$ cat config.mk
export PLATFORM = ihp-sg13g2
export DESIGN_NAME = sequential_divider
export DESIGN_NICKNAME = d
export VERILOG_FILES = /design/src/rtl/sequential_divider.sv
export SDC_FILE = /design/constraint.sdc
export NUM_CORES = 1
export LEC_CHECK = 0
export ABC_CLOCK_PERIOD_IN_PS = 1400
export BUFFER_PORTS_ARGS = -buffer_cell sg13g2_buf_2
export CAP_MARGIN = 20
export CORE_MARGIN = 22
export CORE_UTILIZATION = 53
export CTS_BUF_LIST = sg13g2_buf_2
export CTS_CLUSTER_SIZE = 7
export DETAILED_ROUTE_END_ITERATION = 10
export GPL_ROUTABILITY_DRIVEN = 1
export PLACE_DENSITY = 0.89
export SYNTH_ARGS = -nofsm -noshare
export SYNTH_HDL_FRONTEND = slang
export SYNTH_SLANG_ARGS = --single-unit
$ cat constraint.sdc
create_clock -name clk -period 1.4 [get_ports clk]
set_input_delay 0.21 -clock clk [delete_from_list [all_inputs] [get_ports clk]]
set_output_delay 0.21 -clock clk [all_outputs]
set_load 0.1 [all_outputs]
$ cat src/rtl/sequential_divider.sv
`default_nettype none
// ============================================================================
// Module      : sequential_divider
// Description : Iterative unsigned restoring divider. Captures a
//               dividend/divisor pair on start, resolves one quotient bit per
//               clock (MSB first) and presents the quotient and remainder
//               with a one-cycle done pulse. A zero divisor short-circuits
//               straight to DONE with an all-ones quotient and div_by_zero set.
// Revision    : 1.0 - initial release
// ============================================================================
module sequential_divider #(
    parameter int WIDTH = 8
) (
    input  logic             clk,
    input  logic             rst_n,
    input  logic             start,
    input  logic [WIDTH-1:0] dividend,
    input  logic [WIDTH-1:0] divisor,
    output logic             busy,
    output logic             done,
    output logic [WIDTH-1:0] quotient,
    output logic [WIDTH-1:0] remainder,
    output logic             div_by_zero
);

    // Counter only has to reach WIDTH-1; one spare bit keeps it safe for any WIDTH
    localparam int                 c_CNT_W = $clog2(WIDTH + 1);
    localparam logic [c_CNT_W-1:0] c_LAST  = c_CNT_W'(WIDTH - 1);

    typedef enum logic [1:0] {
        S_IDLE = 2'd0,
        S_CALC = 2'd1,
        S_DONE = 2'd2
    } state_t;

    state_t             r_state;
    // Dividend bits leave at the top while quotient bits enter at the bottom,
    // so after WIDTH steps this register holds the complete quotient.
    logic [WIDTH-1:0]   r_shift;
    logic [WIDTH-1:0]   r_divisor;
    // The kept partial remainder is always below the divisor and so fits in
    // WIDTH bits; the extra sign bit only exists on the trial value below.
    logic [WIDTH-1:0]   r_partial;
    logic [c_CNT_W-1:0] r_count;

    // One restoring step: shift in the next dividend bit, trial-subtract,
    // keep the difference when its sign bit is clear, otherwise restore.
    logic [WIDTH:0]     w_shifted;
    logic [WIDTH:0]     w_diff;
    logic               w_qbit;
    logic [WIDTH-1:0]   w_next_rem;
    logic [WIDTH-1:0]   w_next_shift;

    assign w_shifted    = {r_partial, r_shift[WIDTH-1]};
    assign w_diff       = w_shifted - {1'b0, r_divisor};
    assign w_qbit       = ~w_diff[WIDTH];
    assign w_next_rem   = w_qbit ? w_diff[WIDTH-1:0] : w_shifted[WIDTH-1:0];
    assign w_next_shift = {r_shift[WIDTH-2:0], w_qbit};

    // Control FSM, iteration datapath and registered result outputs
    always_ff @(posedge clk or negedge rst_n) begin
        if (!rst_n) begin
            r_state     <= S_IDLE;
            r_shift     <= '0;
            r_divisor   <= '0;
            r_partial   <= '0;
            r_count     <= '0;
            busy        <= 1'b0;
            done        <= 1'b0;
            quotient    <= '0;
            remainder   <= '0;
            div_by_zero <= 1'b0;
        end else begin
            done <= 1'b0;
            case (r_state)
                S_IDLE: begin
                    if (start) begin
                        r_shift   <= dividend;
                        r_divisor <= divisor;
                        r_partial <= '0;
                        r_count   <= '0;
                        busy      <= 1'b1;
                        if (divisor == '0) begin
                            // No iterations needed: report the fixed result now
                            quotient    <= '1;
                            remainder   <= dividend;
                            div_by_zero <= 1'b1;
                            done        <= 1'b1;
                            r_state     <= S_DONE;
                        end else begin
                            div_by_zero <= 1'b0;
                            r_state     <= S_CALC;
                        end
                    end
                end

                S_CALC: begin
                    r_partial <= w_next_rem;
                    r_shift   <= w_next_shift;
                    r_count   <= r_count + 1'b1;
                    if (r_count == c_LAST) begin
                        // Final bit resolved this edge: publish the results
                        quotient  <= w_next_shift;
                        remainder <= w_next_rem;
                        done      <= 1'b1;
                        r_state   <= S_DONE;
                    end
                end

                S_DONE: begin
                    busy    <= 1'b0;
                    r_state <= S_IDLE;
                end

                default: begin
                    busy    <= 1'b0;
                    r_state <= S_IDLE;
                end
            endcase
        end
    end

endmodule
`default_nettype wire
# Word-level counts from Yosys, hierarchy flattened
# Cells that the tools add are included.
[op_classes] add_sub_neg=2 eq_ne=5 n_mux=25 bitwise_logic=2 reduce_logical=8
[op_table] op="8-bit 2-to-1 mux" n=9
[op_table] op="8-bit one-hot mux with 2 select lines" n=4
[op_table] op="9-bit by 8-bit subtractor with 9-bit output" n=1
[op_table] op="8-bit logical NOT" n=1
[op_table] op="4-bit one-hot mux with 2 select lines" n=1
[op_table] op="2-bit AND reduction" n=4
[op_table] op="2-bit 2-to-1 mux" n=3
[op_table] op="2-bit != test, second input constant" n=3
[op_table] op="4-bit by 1-bit adder with 4-bit output, second input constant" n=1
[op_table] op="4-bit by 3-bit == test with 1-bit output, second input constant" n=1
[op_table] op="1-bit 2-to-1 mux" n=4
[op_table] op="4-bit 2-to-1 mux" n=1
[op_table] op="1-bit one-hot mux with 2 select lines" n=2
[op_table] op="2-bit one-hot mux with 2 select lines" n=1
[op_table] op="4-bit AND reduction" n=1
[op_table] op="2-bit by 1-bit == test with 1-bit output, second input constant" n=1
[op_table] op="2-bit logical NOT" n=1
[op_table] op="1-bit NOT" n=2
[op_table] op="2-bit nonzero test" n=1
[totals] regBits=49

# Logic depth before layout (Yosys ltp)
# Gate-level depths: netlist (run 1).
[logic_depth] ltp_word=4 depth_mapped=8

# Worst setup path after synthesis (run 1)
# No wires, ideal clock.
[synth_path] kind="register to register" start="register r_divisor[1]" end="register r_partial[0]" arrival_time_ns=1.400 required_time_ns=1.272 path_slack_ns=-0.128 stages_incl_launch_ff=9 path_buffers=0 period_less_slack_ns=1.528 cell_sequence="dfrbpq_1 > nor2b_2 > a221oi_1 > nand4_1 > and4_1 > nor4_2 > nand3_1 > xor2_1 > o21ai_1"
[synth_via] elab_chain_len=3
[synth_lines] element="start: declaration" line="40" source="logic [WIDTH-1:0] r_divisor;"
[synth_lines] element="start signal: assignment" line="79" source="r_divisor <= divisor;"
[synth_lines] element="9-bit by 8-bit subtractor with 9-bit output" line="55" source="assign w_diff = w_shifted - {1'b0, r_divisor};"
[synth_lines] element="8-bit 2-to-1 mux" line="57" source="assign w_next_rem = w_qbit ? w_diff[WIDTH-1:0] : w_shifted[WIDTH-1:0];"
[synth_lines] element="8-bit one-hot mux with 2 select lines" line="75" source="case (r_state)"
[synth_lines] element="end signal: assignment" line="98" source="r_partial <= w_next_rem;"
[synth_lines] element="end: declaration" line="43" source="logic [WIDTH-1:0] r_partial;"
# No other way between the ends.
# A chain may end at the register's enable or synchronous reset.

# Final worst setup path (run 1)
[layout_path] start="register r_divisor[1]" end="register remainder[5]"
[layout_via] elab_chain_len=4
[layout_lines] element="9-bit by 8-bit subtractor with 9-bit output" line="55"
[layout_lines] element="8-bit 2-to-1 mux" line="57"
[layout_lines] element="8-bit 2-to-1 mux" line="101" source="if (r_count == c_LAST) begin"
[layout_lines] element="8-bit one-hot mux with 2 select lines" line="75"
[layout_lines] element="end signal: assignment" line="86" source="remainder <= dividend;"
[layout_lines] element="end signal: assignment" line="104" source="remainder <= w_next_rem;"
[layout_lines] element="end: declaration" line="22" source="output logic [WIDTH-1:0] remainder,"
# No other way between the ends. The select of a mux whose other input is x is not followed.

==> results.json, run 1 <==
{
  "post_drt_wl_per_cell_um": 22.3,
  "clkPwrFrac": 0.066,
  "finalSetupViolations": 17,
  "drive_gt1_frac": 0.189,
  "syn_area_um2": 4650,
  "cp_max_fo": 7,
  "place.gp.congestion": 0.515,
  "seqPwrFrac": 0.465,
  "crit_slowest_cell": "dfrbpq_2",
  "route.detailed.drc": 0,
  "grt_overflow": 0,
  "power.switching_w": 0.00253,
  "hpwlAfterDp_um": 6990,
  "drtIter0Drc": 144,
  "p_int_w": 0.00401,
  "core_um2": 8450,
  "synth-xor-area-share": 0.0469,
  "ys_seq_area_frac": 0.517,
  "grt_max_degree": 9,
  "drv_cap": 0,
  "dieArea_um2": 18900,
  "max_stage_delay_ps": 210,
  "ys.warnings.count": 1,
  "synth.area.top_cells": "dfrbpq_1, o21ai_1, nand2_1, a21oi_1, mux2_1",
  "pwr-share-comb": 0.469,
  "final.setup_skew_ps": 8.40,
  "r2r_start": "r_divisor[1]",
  "post-place-ws_ps": -130,
  "cts_root_buf": "buf_2",
  "hold_depth": 2,
  "taps": 0,
  "utilization": 0.666,
  "grt_pass1_wl_um": 13900,
  "power_leakage_nw": 206,
  "whs_ps": 140,
  "antenna_found_initial": 0,
  "antenna_cells": 0,
  "crit_type": "reg -> reg",
  "worstMarginPinSlew_ps": 271,
  "routed_wl_um": 8850,
  "grt_setup_unrepaired": "yes",
  "drt.antenna.violating_nets": 0,
  "syn_area_per_cell_um2": 16.4,
  "violations": "negative setup slack",
  "syn-instance-count": 283,
  "synth.top_cell.area_share": 0.517,
  "dp.cells": 374,
  "track_usage": 0.0641,
  "synth_comb_area_leader": "simple AND/OR/NAND/NOR gates",
  "min_path_type": "in -> reg",
  "cts_buffers": 9,
  "die-width_um": 138,
  "ff2ff_setup_slack_ps": -150,
  "worst_slack_ps": -150,
  "cts.clk_slew.worst_paths_ps": 80,
  "fillerInstances": 427,
  "rows": 24,
  "p_per_area_nw_per_um2": 1160,
  "holdBufCountCts": 0,
  "multi_input_area_um2": 2090,
  "vias": 2334,
  "synth_cell_types": 32,
  "h-tree-depth": 3,
  "yosys.area_share.simple": 0.196,
  "cts_tree": "built",
  "drt-vias-per-instance": 5.89,
  "min_period_over_period": 1.11,
  "cp-endpoint": "remainder[5]",
  "synth_compound_area_frac": 0.158,
  "synth_top_flop_cell": "dfrbpq_1",
  "cts_buffer_depth": 2,
  "slew_violations": 0,
  "required_ps": 1520,
  "io_pins": 38,
  "ys_ff_latch": 49,
  "synth_area_leader_cell": "dfrbpq_1",
  "finalPower_w": 0.00655,
  "r2r_cells": 9,
  "crit_path_end_kind": "flip-flop",
  "post-route-min-period_ps": 1550,
  "synth.area.mux_share": 0.0433,
  "r2r-end": "remainder[5]",
  "slew_headroom": 0.892,
  "area_delta_synth_final_pct": 21.1,
  "crit_start": "r_divisor[1]",
  "syn_nets": 302,
  "crit_path_start_kind": "flip-flop",
  "regArea_um2": 2410,
  "max_freq_mhz": 645,
  "ir_worst_vdd_v": 0.0126,
  "dr.pass1.iters": 4,
  "fanout_violations": 0,
  "final_hold_viol_count": 0,
  "port-buffer-count": 37,
  "grt_pass1_vias": 2276,
  "arrival_ps": 1670,
  "p_sw_frac": 0.387,
  "numClockSinks": 49,
  "start_util": 0.550,
  "nets": 410,
  "clock_latency_ps": 260,
  "outcome": "finished with violations",
  "dieHeight_um": 138,
  "finalNonFillerCells": 396,
  "path_cells": "nor2b_2 -> a221oi_1 -> nand4_1 -> and4_2 -> nor4_2 -> buf_2 -> nand3_1 -> xnor2_1 -> o21ai_1"
}
## through the flow
step                      setup TNS [ps]  cell area (um2)
after floorplan                    -1280             4650
after global placement              -460             5430
after detailed placement           -1620             5430
after CTS                          -1570             5580
after global routing               -3850             5630
final                              -1970             5630
## area by class of cell
class | count | area share
clock inverters | 7 | 0.00677
repair buffers | 108 | 0.161
clock buffers | 9 | 0.0145
flip-flops and latches | 49 | 0.429
multi-input cells | 205 | 0.371
inverters | 18 | 0.0174
## kinds of logic after synthesis
| logic type | after synthesis |
|---|---|
| mux | 11 |
| buf+inv | 29 |
| simple gates | 102 |
| flops | 49 |
| xor+xnor | 15 |
| compound gates | 77 |
## what timing repair did
action / in CTS / in global routing
endpoints found under the setup margin: 17 / 18
resized for setup: 5 / 6
pin swaps: 5 / 5
setup buffers: 2 / 4
## power groups by stage
stage               Sequential (W)  Combinational [W]  Clock (W)
finish                     0.00304            0.00307   0.000433
global route               0.00309            0.00333   0.000492
CTS                        0.00303            0.00304   0.000445
detailed placement         0.00306            0.00301          0
global placement           0.00304            0.00292          0
floorplan                  0.00376            0.00141          0
## critical path: cells and delay by family (launching register included)
family | cells | cell delay, ps
AOI/OAI and AO/OA | 2 | 280
xor gates and xnor gates | 1 | 140
buffers and inverters | 1 | 140
DFF | 1 | 210
and+or+nand+nor | 5 | 630
## registers in the layout, indices dropped and copies added (netlist names)
register / cells
quotient: 8
r_divisor: 8
r_partial: 8
r_shift: 8
remainder: 8
r_count: 4
r_state: 2
busy: 1
div_by_zero: 1
done: 1
## cells in the final DEF, fill, tap and decap left out, drive strengths merged, types with 5 or more instances in the layout
| cell | synthesis | final |
|---|---|---|
| a21oi | 21 | 21 |
| a22oi | 5 | 5 |
| and2 | 6 | 6 |
| buf | 11 | 117 |
| dfrbpq | 49 | 49 |
| inv | 18 | 25 |
| mux2 | 11 | 11 |
| nand2 | 30 | 30 |
| nand3 | 8 | 8 |
| nor2 | 15 | 15 |
| nor2b | 22 | 22 |
| nor3 | 5 | 5 |
| o21ai | 45 | 45 |
| xnor2 | 7 | 7 |
| xor2 | 8 | 8 |
## per-layer routing
| layer | track usage | up-vias | wire (um) |
|---|---|---|---|
| Metal1 | - | 1227 | - |
| Metal2 | 0.174 | 1047 | 4800 |
| Metal3 | 0.0922 | 57 | 3700 |
| Metal4 | 0.00122 | 3 | 323 |
| Metal5 | 0 | - | 27 |
## how the worst min path moves through the flow
stage / start / endpoint / slack [ps]
2_1_floorplan: r_shift[6] / r_shift[6] / 270
5_1_grt: divisor[7] / r_divisor[7] / 100
3_3_place_gp: r_shift[4] / r_shift[4] / 290
3_5_place_dp: r_shift[6] / r_shift[6] / 290
4_1_cts: divisor[0] / r_divisor[0] / 130
6_report: divisor[0] / r_divisor[0] / 140
## synthesized netlist by cell type, types with 2 or more instances
library cell  instances
nor3_1                4
o21ai_1              45
buf_1                11
xnor2_1               7
dfrbpq_1             49
a21oi_1              21
inv_1                18
or3_1                 2
nor2b_2               2
xor2_1                8
nand3_1               8
mux2_1               10
and2_1                6
nand2b_1              4
a21o_1                2
nand2_1              29
nor4_1                2
nor2_1               15
nor2b_1              20
a22oi_1               5
a221oi_1              4
No activity file was read; power rests on OpenSTA's default activity.
==> run 2: changes to the inputs <==
--- a/config.mk
+++ b/config.mk
@@ -9,12 +9,11 @@
 export BUFFER_PORTS_ARGS = -buffer_cell sg13g2_buf_2
 export CAP_MARGIN = 20
 export CORE_MARGIN = 22
-export CORE_UTILIZATION = 53
-export CTS_BUF_LIST = sg13g2_buf_2
+export CORE_UTILIZATION = 50
 export CTS_CLUSTER_SIZE = 7
 export DETAILED_ROUTE_END_ITERATION = 10
 export GPL_ROUTABILITY_DRIVEN = 1
-export PLACE_DENSITY = 0.89
+export PLACE_DENSITY = 0.85
 export SYNTH_ARGS = -nofsm -noshare
 export SYNTH_HDL_FRONTEND = slang
 export SYNTH_SLANG_ARGS = --single-unit
==> run 2 against run 1 <==
  * The run still ends with negative setup slack unresolved
  * Sequential share of layout area decreased by 0.69 points
  * Clock-buffer cell count unchanged
  * Design area increased by 1.3%
  * Register-to-register slack got worse by 100 ps
  * Hold slack improved by 27 ps
  * Largest cell class unchanged
  * Largest power group unchanged
  * Highest routed layer is now Metal4
==> results.json, run 2 (same netlist as run 1, synthesis figures left out) <==
{
  "post-route-min-period_ps": 1650,
  "post_drt_wl_per_cell_um": 22.8,
  "taps": 0,
  "drv_cap": 0,
  "power_leakage_nw": 246,
  "p_int_w": 0.00418,
  "slew_headroom": 0.875,
  "r2r_cells": 12,
  "setup_tns_ps": -3500,
  "crit_path_end_kind": "flip-flop",
  "pwr-share-comb": 0.468,
  "cts_tree": "built",
  "crit_path_start_kind": "flip-flop",
  "r2r-end": "r_shift[0]",
  "area_delta_synth_final_pct": 22.7,
  "metal3_length_um": 3600,
  "grt_pass1_vias": 2225,
  "violations": "negative setup slack",
  "min_path_type": "in -> async",
  "final_common_cell": "buf_1",
  "antenna_cells": 0,
  "fanout_violations": 0,
  "routed_wl_um": 9060,
  "dieArea_um2": 19700,
  "finalPower_w": 0.00676,
  "dieHeight_um": 140,
  "worst_slack_ps": -253,
  "post-place-ws_ps": -161,
  "vias": 2308,
  "arrival_ps": 1780,
  "die-width_um": 140,
  "hpwlAfterDp_um": 6920,
  "min_period_over_period": 1.18,
  "whs_ps": 167,
  "power.switching_w": 0.00258,
  "ff2ff_setup_slack_ps": -250,
  "rows": 25,
  "grt_overflow": 0,
  "ir_worst_vdd_v": 0.00892,
  "h-tree-depth": 3,
  "route.detailed.drc": 0,
  "max_freq_mhz": 605,
  "p_per_area_nw_per_um2": 1190,
  "nets": 412,
  "slew_violations": 0,
  "seqPwrFrac": 0.448,
  "worstMarginPinSlew_ps": 314,
  "grt_setup_unrepaired": "yes",
  "drt-vias-per-instance": 5.80,
  "start_util": 0.512,
  "crit_type": "reg -> reg",
  "r2r_start": "r_divisor[1]",
  "port-buffer-count": 37,
  "dr.pass1.iters": 4,
  "drtIter0Drc": 151,
  "core_um2": 9070,
  "layout_common_cells": "buf_1, o21ai_1, dfrbpq_1, buf_2, nand2_1",
  "cp_max_fo": 7,
  "drive_gt1_frac": 0.178,
  "final.setup_skew_ps": 4.56,
  "clock_latency_ps": 240,
  "drt.antenna.violating_nets": 0,
  "io_pins": 38,
  "track_usage": 0.0634,
  "wl_metal2_um": 4940,
  "wl_metal4_um": 513,
  "final_hold_viol_count": 0,
  "clkPwrFrac": 0.084,
  "cts_buffers": 9,
  "grt_pass1_wl_um": 13900,
  "cts.clk_slew.worst_paths_ps": 50,
  "finalSetupViolations": 18,
  "required_ps": 1520,
  "antenna_found_initial": 0,
  "place.gp.congestion": 0.488,
  "p_sw_frac": 0.381,
  "outcome": "finished with violations",
  "cts_buffer_depth": 2,
  "grt_max_degree": 9,
  "cts_root_buf": "buf_4",
  "numClockSinks": 49
}
[run 2: layout make-up]
class                           count  area, um2
Multi-Input combinational cell    205       2070
Clock buffer                        9        131
Inverter                           18       98.0
Fill cell                         451       3370
Sequential cell                    49       2410
Clock inverter                      7       38.1
Timing Repair Buffer              110        953
[run 2: how the worst max path moves through the flow]
stage	from	to	slack [ps]	cells after the start
after global placement	r_divisor[1]	remainder[0]	-90	9
after CTS	r_divisor[1]	remainder[6]	-160	10
after floorplan	r_divisor[1]	remainder[1]	-100	8
after global routing	r_divisor[1]	r_partial[2]	-370	12
after detailed placement	r_partial[0]	r_partial[1]	-160	9
final	r_divisor[1]	r_shift[0]	-250	12
[run 2: per-layer routing]
metal   track usage  part of all wire  up-vias
Metal1            -                 -     1236
Metal2        0.168              0.55     1004
Metal3       0.0920              0.40       68
Metal4      0.00429             0.057        0
Metal5            0                 0        -
[run 2: per-stage QoR]
step	util	cell area [um2]	cells
final	0.628	5700	398
after global routing	0.628	5700	398
after CTS	0.624	5660	394
after detailed placement	0.599	5440	371
after global placement	0.599	5440	371
after floorplan	-	4650	283
[run 2: power by group through the flow]
stage,clock (W),combinational (W),sequential [W]
floorplan,0,0.00141,0.00376
global placement,0,0.00295,0.00303
detailed placement,0,0.00303,0.00305
CTS,0.000580,0.00310,0.00302
global route,0.000628,0.00343,0.00308
finish,0.000567,0.00317,0.00303
[run 2: timing repair]
item                       CTS  global route
gates cloned                 0             0
hold buffers                 0             0
gates resized for setup      1             5
setup endpoints to repair   17            18
setup buffers                7             5
pin swaps                   10             9
[run 2: critical path: stages, from the launching register on]
cell and delay [ps]:
dfrbpq_2 200, nor2b_2 90, buf_1 80, a22oi_1 130, nand4_1 180, and4_1 140, nor4_2 120, buf_2 130
buf_1 90, nand2_2 70, buf_1 90, o21ai_1 80, mux2_1 120
==> run 3: changes to the inputs <==
--- a/config.mk
+++ b/config.mk
@@ -13,7 +13,7 @@
 export CTS_CLUSTER_SIZE = 7
 export DETAILED_ROUTE_END_ITERATION = 10
 export GPL_ROUTABILITY_DRIVEN = 1
-export PLACE_DENSITY = 0.85
+export PLACE_DENSITY = 0.75
 export SYNTH_ARGS = -nofsm -noshare
 export SYNTH_HDL_FRONTEND = slang
 export SYNTH_SLANG_ARGS = --single-unit
==> run 3 against run 2 <==
  * The run still ends with negative setup slack unresolved
  * Clock power shrank 2%
  * Global-route usage shrank 0.12 points
  * Wire length shrank 3.2%
  * Combinational power shrank 1%
  * Die area is the same
  * Via count grew 1.2%
  * Critical path depth shrank 1
  * Critical path type unchanged
  * Highest routed layer is now Metal5
==> results.json, run 3 (same netlist as run 1, synthesis figures left out) <==
{
  "crit_type": "reg -> reg",
  "cp_max_fo": 7,
  "min_period_over_period": 1.12,
  "cts_root_buf": "buf_4",
  "r2r_start": "r_divisor[1]",
  "core_um2": 9070,
  "outcome": "finished with violations",
  "antenna_found_initial": 0,
  "drt.antenna.violating_nets": 0,
  "place.gp.congestion": 0.484,
  "slew_violations": 0,
  "routed_wl_um": 8760,
  "worstMarginPinSlew_ps": 335,
  "port-buffer-count": 37,
  "drtIter0Drc": 116,
  "dieArea_um2": 19700,
  "crit_path_end_kind": "flip-flop",
  "drv_cap": 0,
  "grt_pass1_wl_um": 13900,
  "cts.clk_slew.worst_paths_ps": 50,
  "power_leakage_nw": 237,
  "hpwlAfterDp_um": 6970,
  "grt_setup_unrepaired": "yes",
  "taps": 0,
  "ir_worst_vdd_v": 0.0139,
  "rows": 25,
  "drt-vias-per-instance": 5.80,
  "holdBufCountCts": 0,
  "vias": 2336,
  "nets": 417,
  "start_util": 0.512,
  "slew_headroom": 0.866,
  "layout_common_cells": "buf_1, buf_2, dfrbpq_1",
  "dr.pass1.iters": 4,
  "post-route-min-period_ps": 1570,
  "finalSetupViolations": 17,
  "ff2ff_setup_slack_ps": -170,
  "fin_area_um2": 5720,
  "finalNonFillerCells": 403,
  "holdPathEnd": "r_divisor[7]",
  "cts_buffer_depth": 2,
  "dp.cells": 377,
  "grt_overflow": 0,
  "fanout_violations": 0,
  "area_delta_synth_final_pct": 23.2,
  "p_per_area_nw_per_um2": 1170,
  "antenna_cells": 0,
  "dieHeight_um": 140,
  "h-tree-depth": 3,
  "drive_gt1_frac": 0.179,
  "worst_slack_ps": -172,
  "arrival_ps": 1670,
  "max_freq_mhz": 636,
  "placed_cell_area_um2": 5470,
  "clock_latency_ps": 230,
  "hp-start": "divisor[7]",
  "numClockSinks": 49,
  "final_hold_viol_count": 0,
  "min_path_type": "in -> reg",
  "crit_path_start_kind": "flip-flop",
  "route.detailed.drc": 0,
  "cts_buffers": 9,
  "r2r_cells": 11,
  "io_pins": 38,
  "post_drt_wl_per_cell_um": 21.7,
  "track_usage": 0.0622,
  "final.setup_skew_ps": 5.08,
  "grt_max_degree": 9,
  "violations": "negative setup slack",
  "final_common_cell": "buf_1",
  "fillerInstances": 480,
  "hold_depth": 2,
  "grt_pass1_vias": 2298,
  "cts_tree": "built",
  "die-width_um": 140,
  "r2r-end": "r_partial[1]",
  "required_ps": 1500,
  "whs_ps": 178
}
[run 3: cell types whose count changed in the layout (fill, tap and decap cells not counted), sizes merged]
cell,before,now
buf,119,124
[run 3: worst max path at each step]
stage	startpoint	endpoint	slack [ps]	depth (start not counted)
after floorplan	r_divisor[1]	remainder[1]	-100	8
after global placement	r_divisor[1]	r_partial[6]	-90	9
after detailed placement	r_partial[0]	r_partial[6]	-140	9
after CTS	r_divisor[1]	remainder[0]	-140	10
after global routing	r_partial[1]	remainder[0]	-320	11
final	r_divisor[1]	r_partial[1]	-170	11
[run 3: routing by layer]
| metal | share of wire | wire length (um) | global-route usage |
|---|---|---|---|
| Metal3 | 0.41 | 3570 | 0.0895 |
| Metal5 | 0.00034 | 3 | 0 |
| Metal2 | 0.55 | 4840 | 0.170 |
| Metal4 | 0.039 | 340 | 0 |
[run 3: power breakdown]
part | internal [W] | switching [W]
clock network | 0.000252 | 0.000304
logic | 0.00118 | 0.00195
registers | 0.00274 | 0.000285
[run 3: final cells by class]
cell class	count	area (um2)	share of cell area
Timing Repair Buffer	115	976	0.171
Clock buffer	9	131	0.0228
Clock inverter	7	38.1	0.00666
Inverter	18	99.8	0.0174
Multi-Input combinational cell	205	2070	0.362
Sequential cell	49	2410	0.420
[run 3: worst max-delay path, cell delays in order, from the launching register on]
cell and delay [ps]:
dfrbpq_2 190, nor2b_2 90, buf_1 80, a22oi_1 110, nand4_1 160, buf_1 100, and4_1 90, nor4_2 110
buf_2 150, nand3_1 110, xor2_1 140, o21ai_1 110
[run 3: per-stage QoR]
stage                      util  TNS, ps  power, W  worst slack [ps]
final                     0.631    -2310   0.00671              -172
after global routing      0.631    -4750   0.00708              -317
after CTS                 0.630    -1740   0.00671              -137
after detailed placement  0.603    -1480   0.00607              -137
after global placement    0.603     -527   0.00599             -88.0
after floorplan               -    -1280   0.00517             -95.6
[run 3: timing repair]
item | CTS | global route
gates cloned | 0 | 0
setup buffers | 11 | 2
pin swaps | 6 | 5
gates resized for setup | 4 | 3
hold endpoints to repair | 0 | 0
endpoints found under the setup margin | 17 | 18
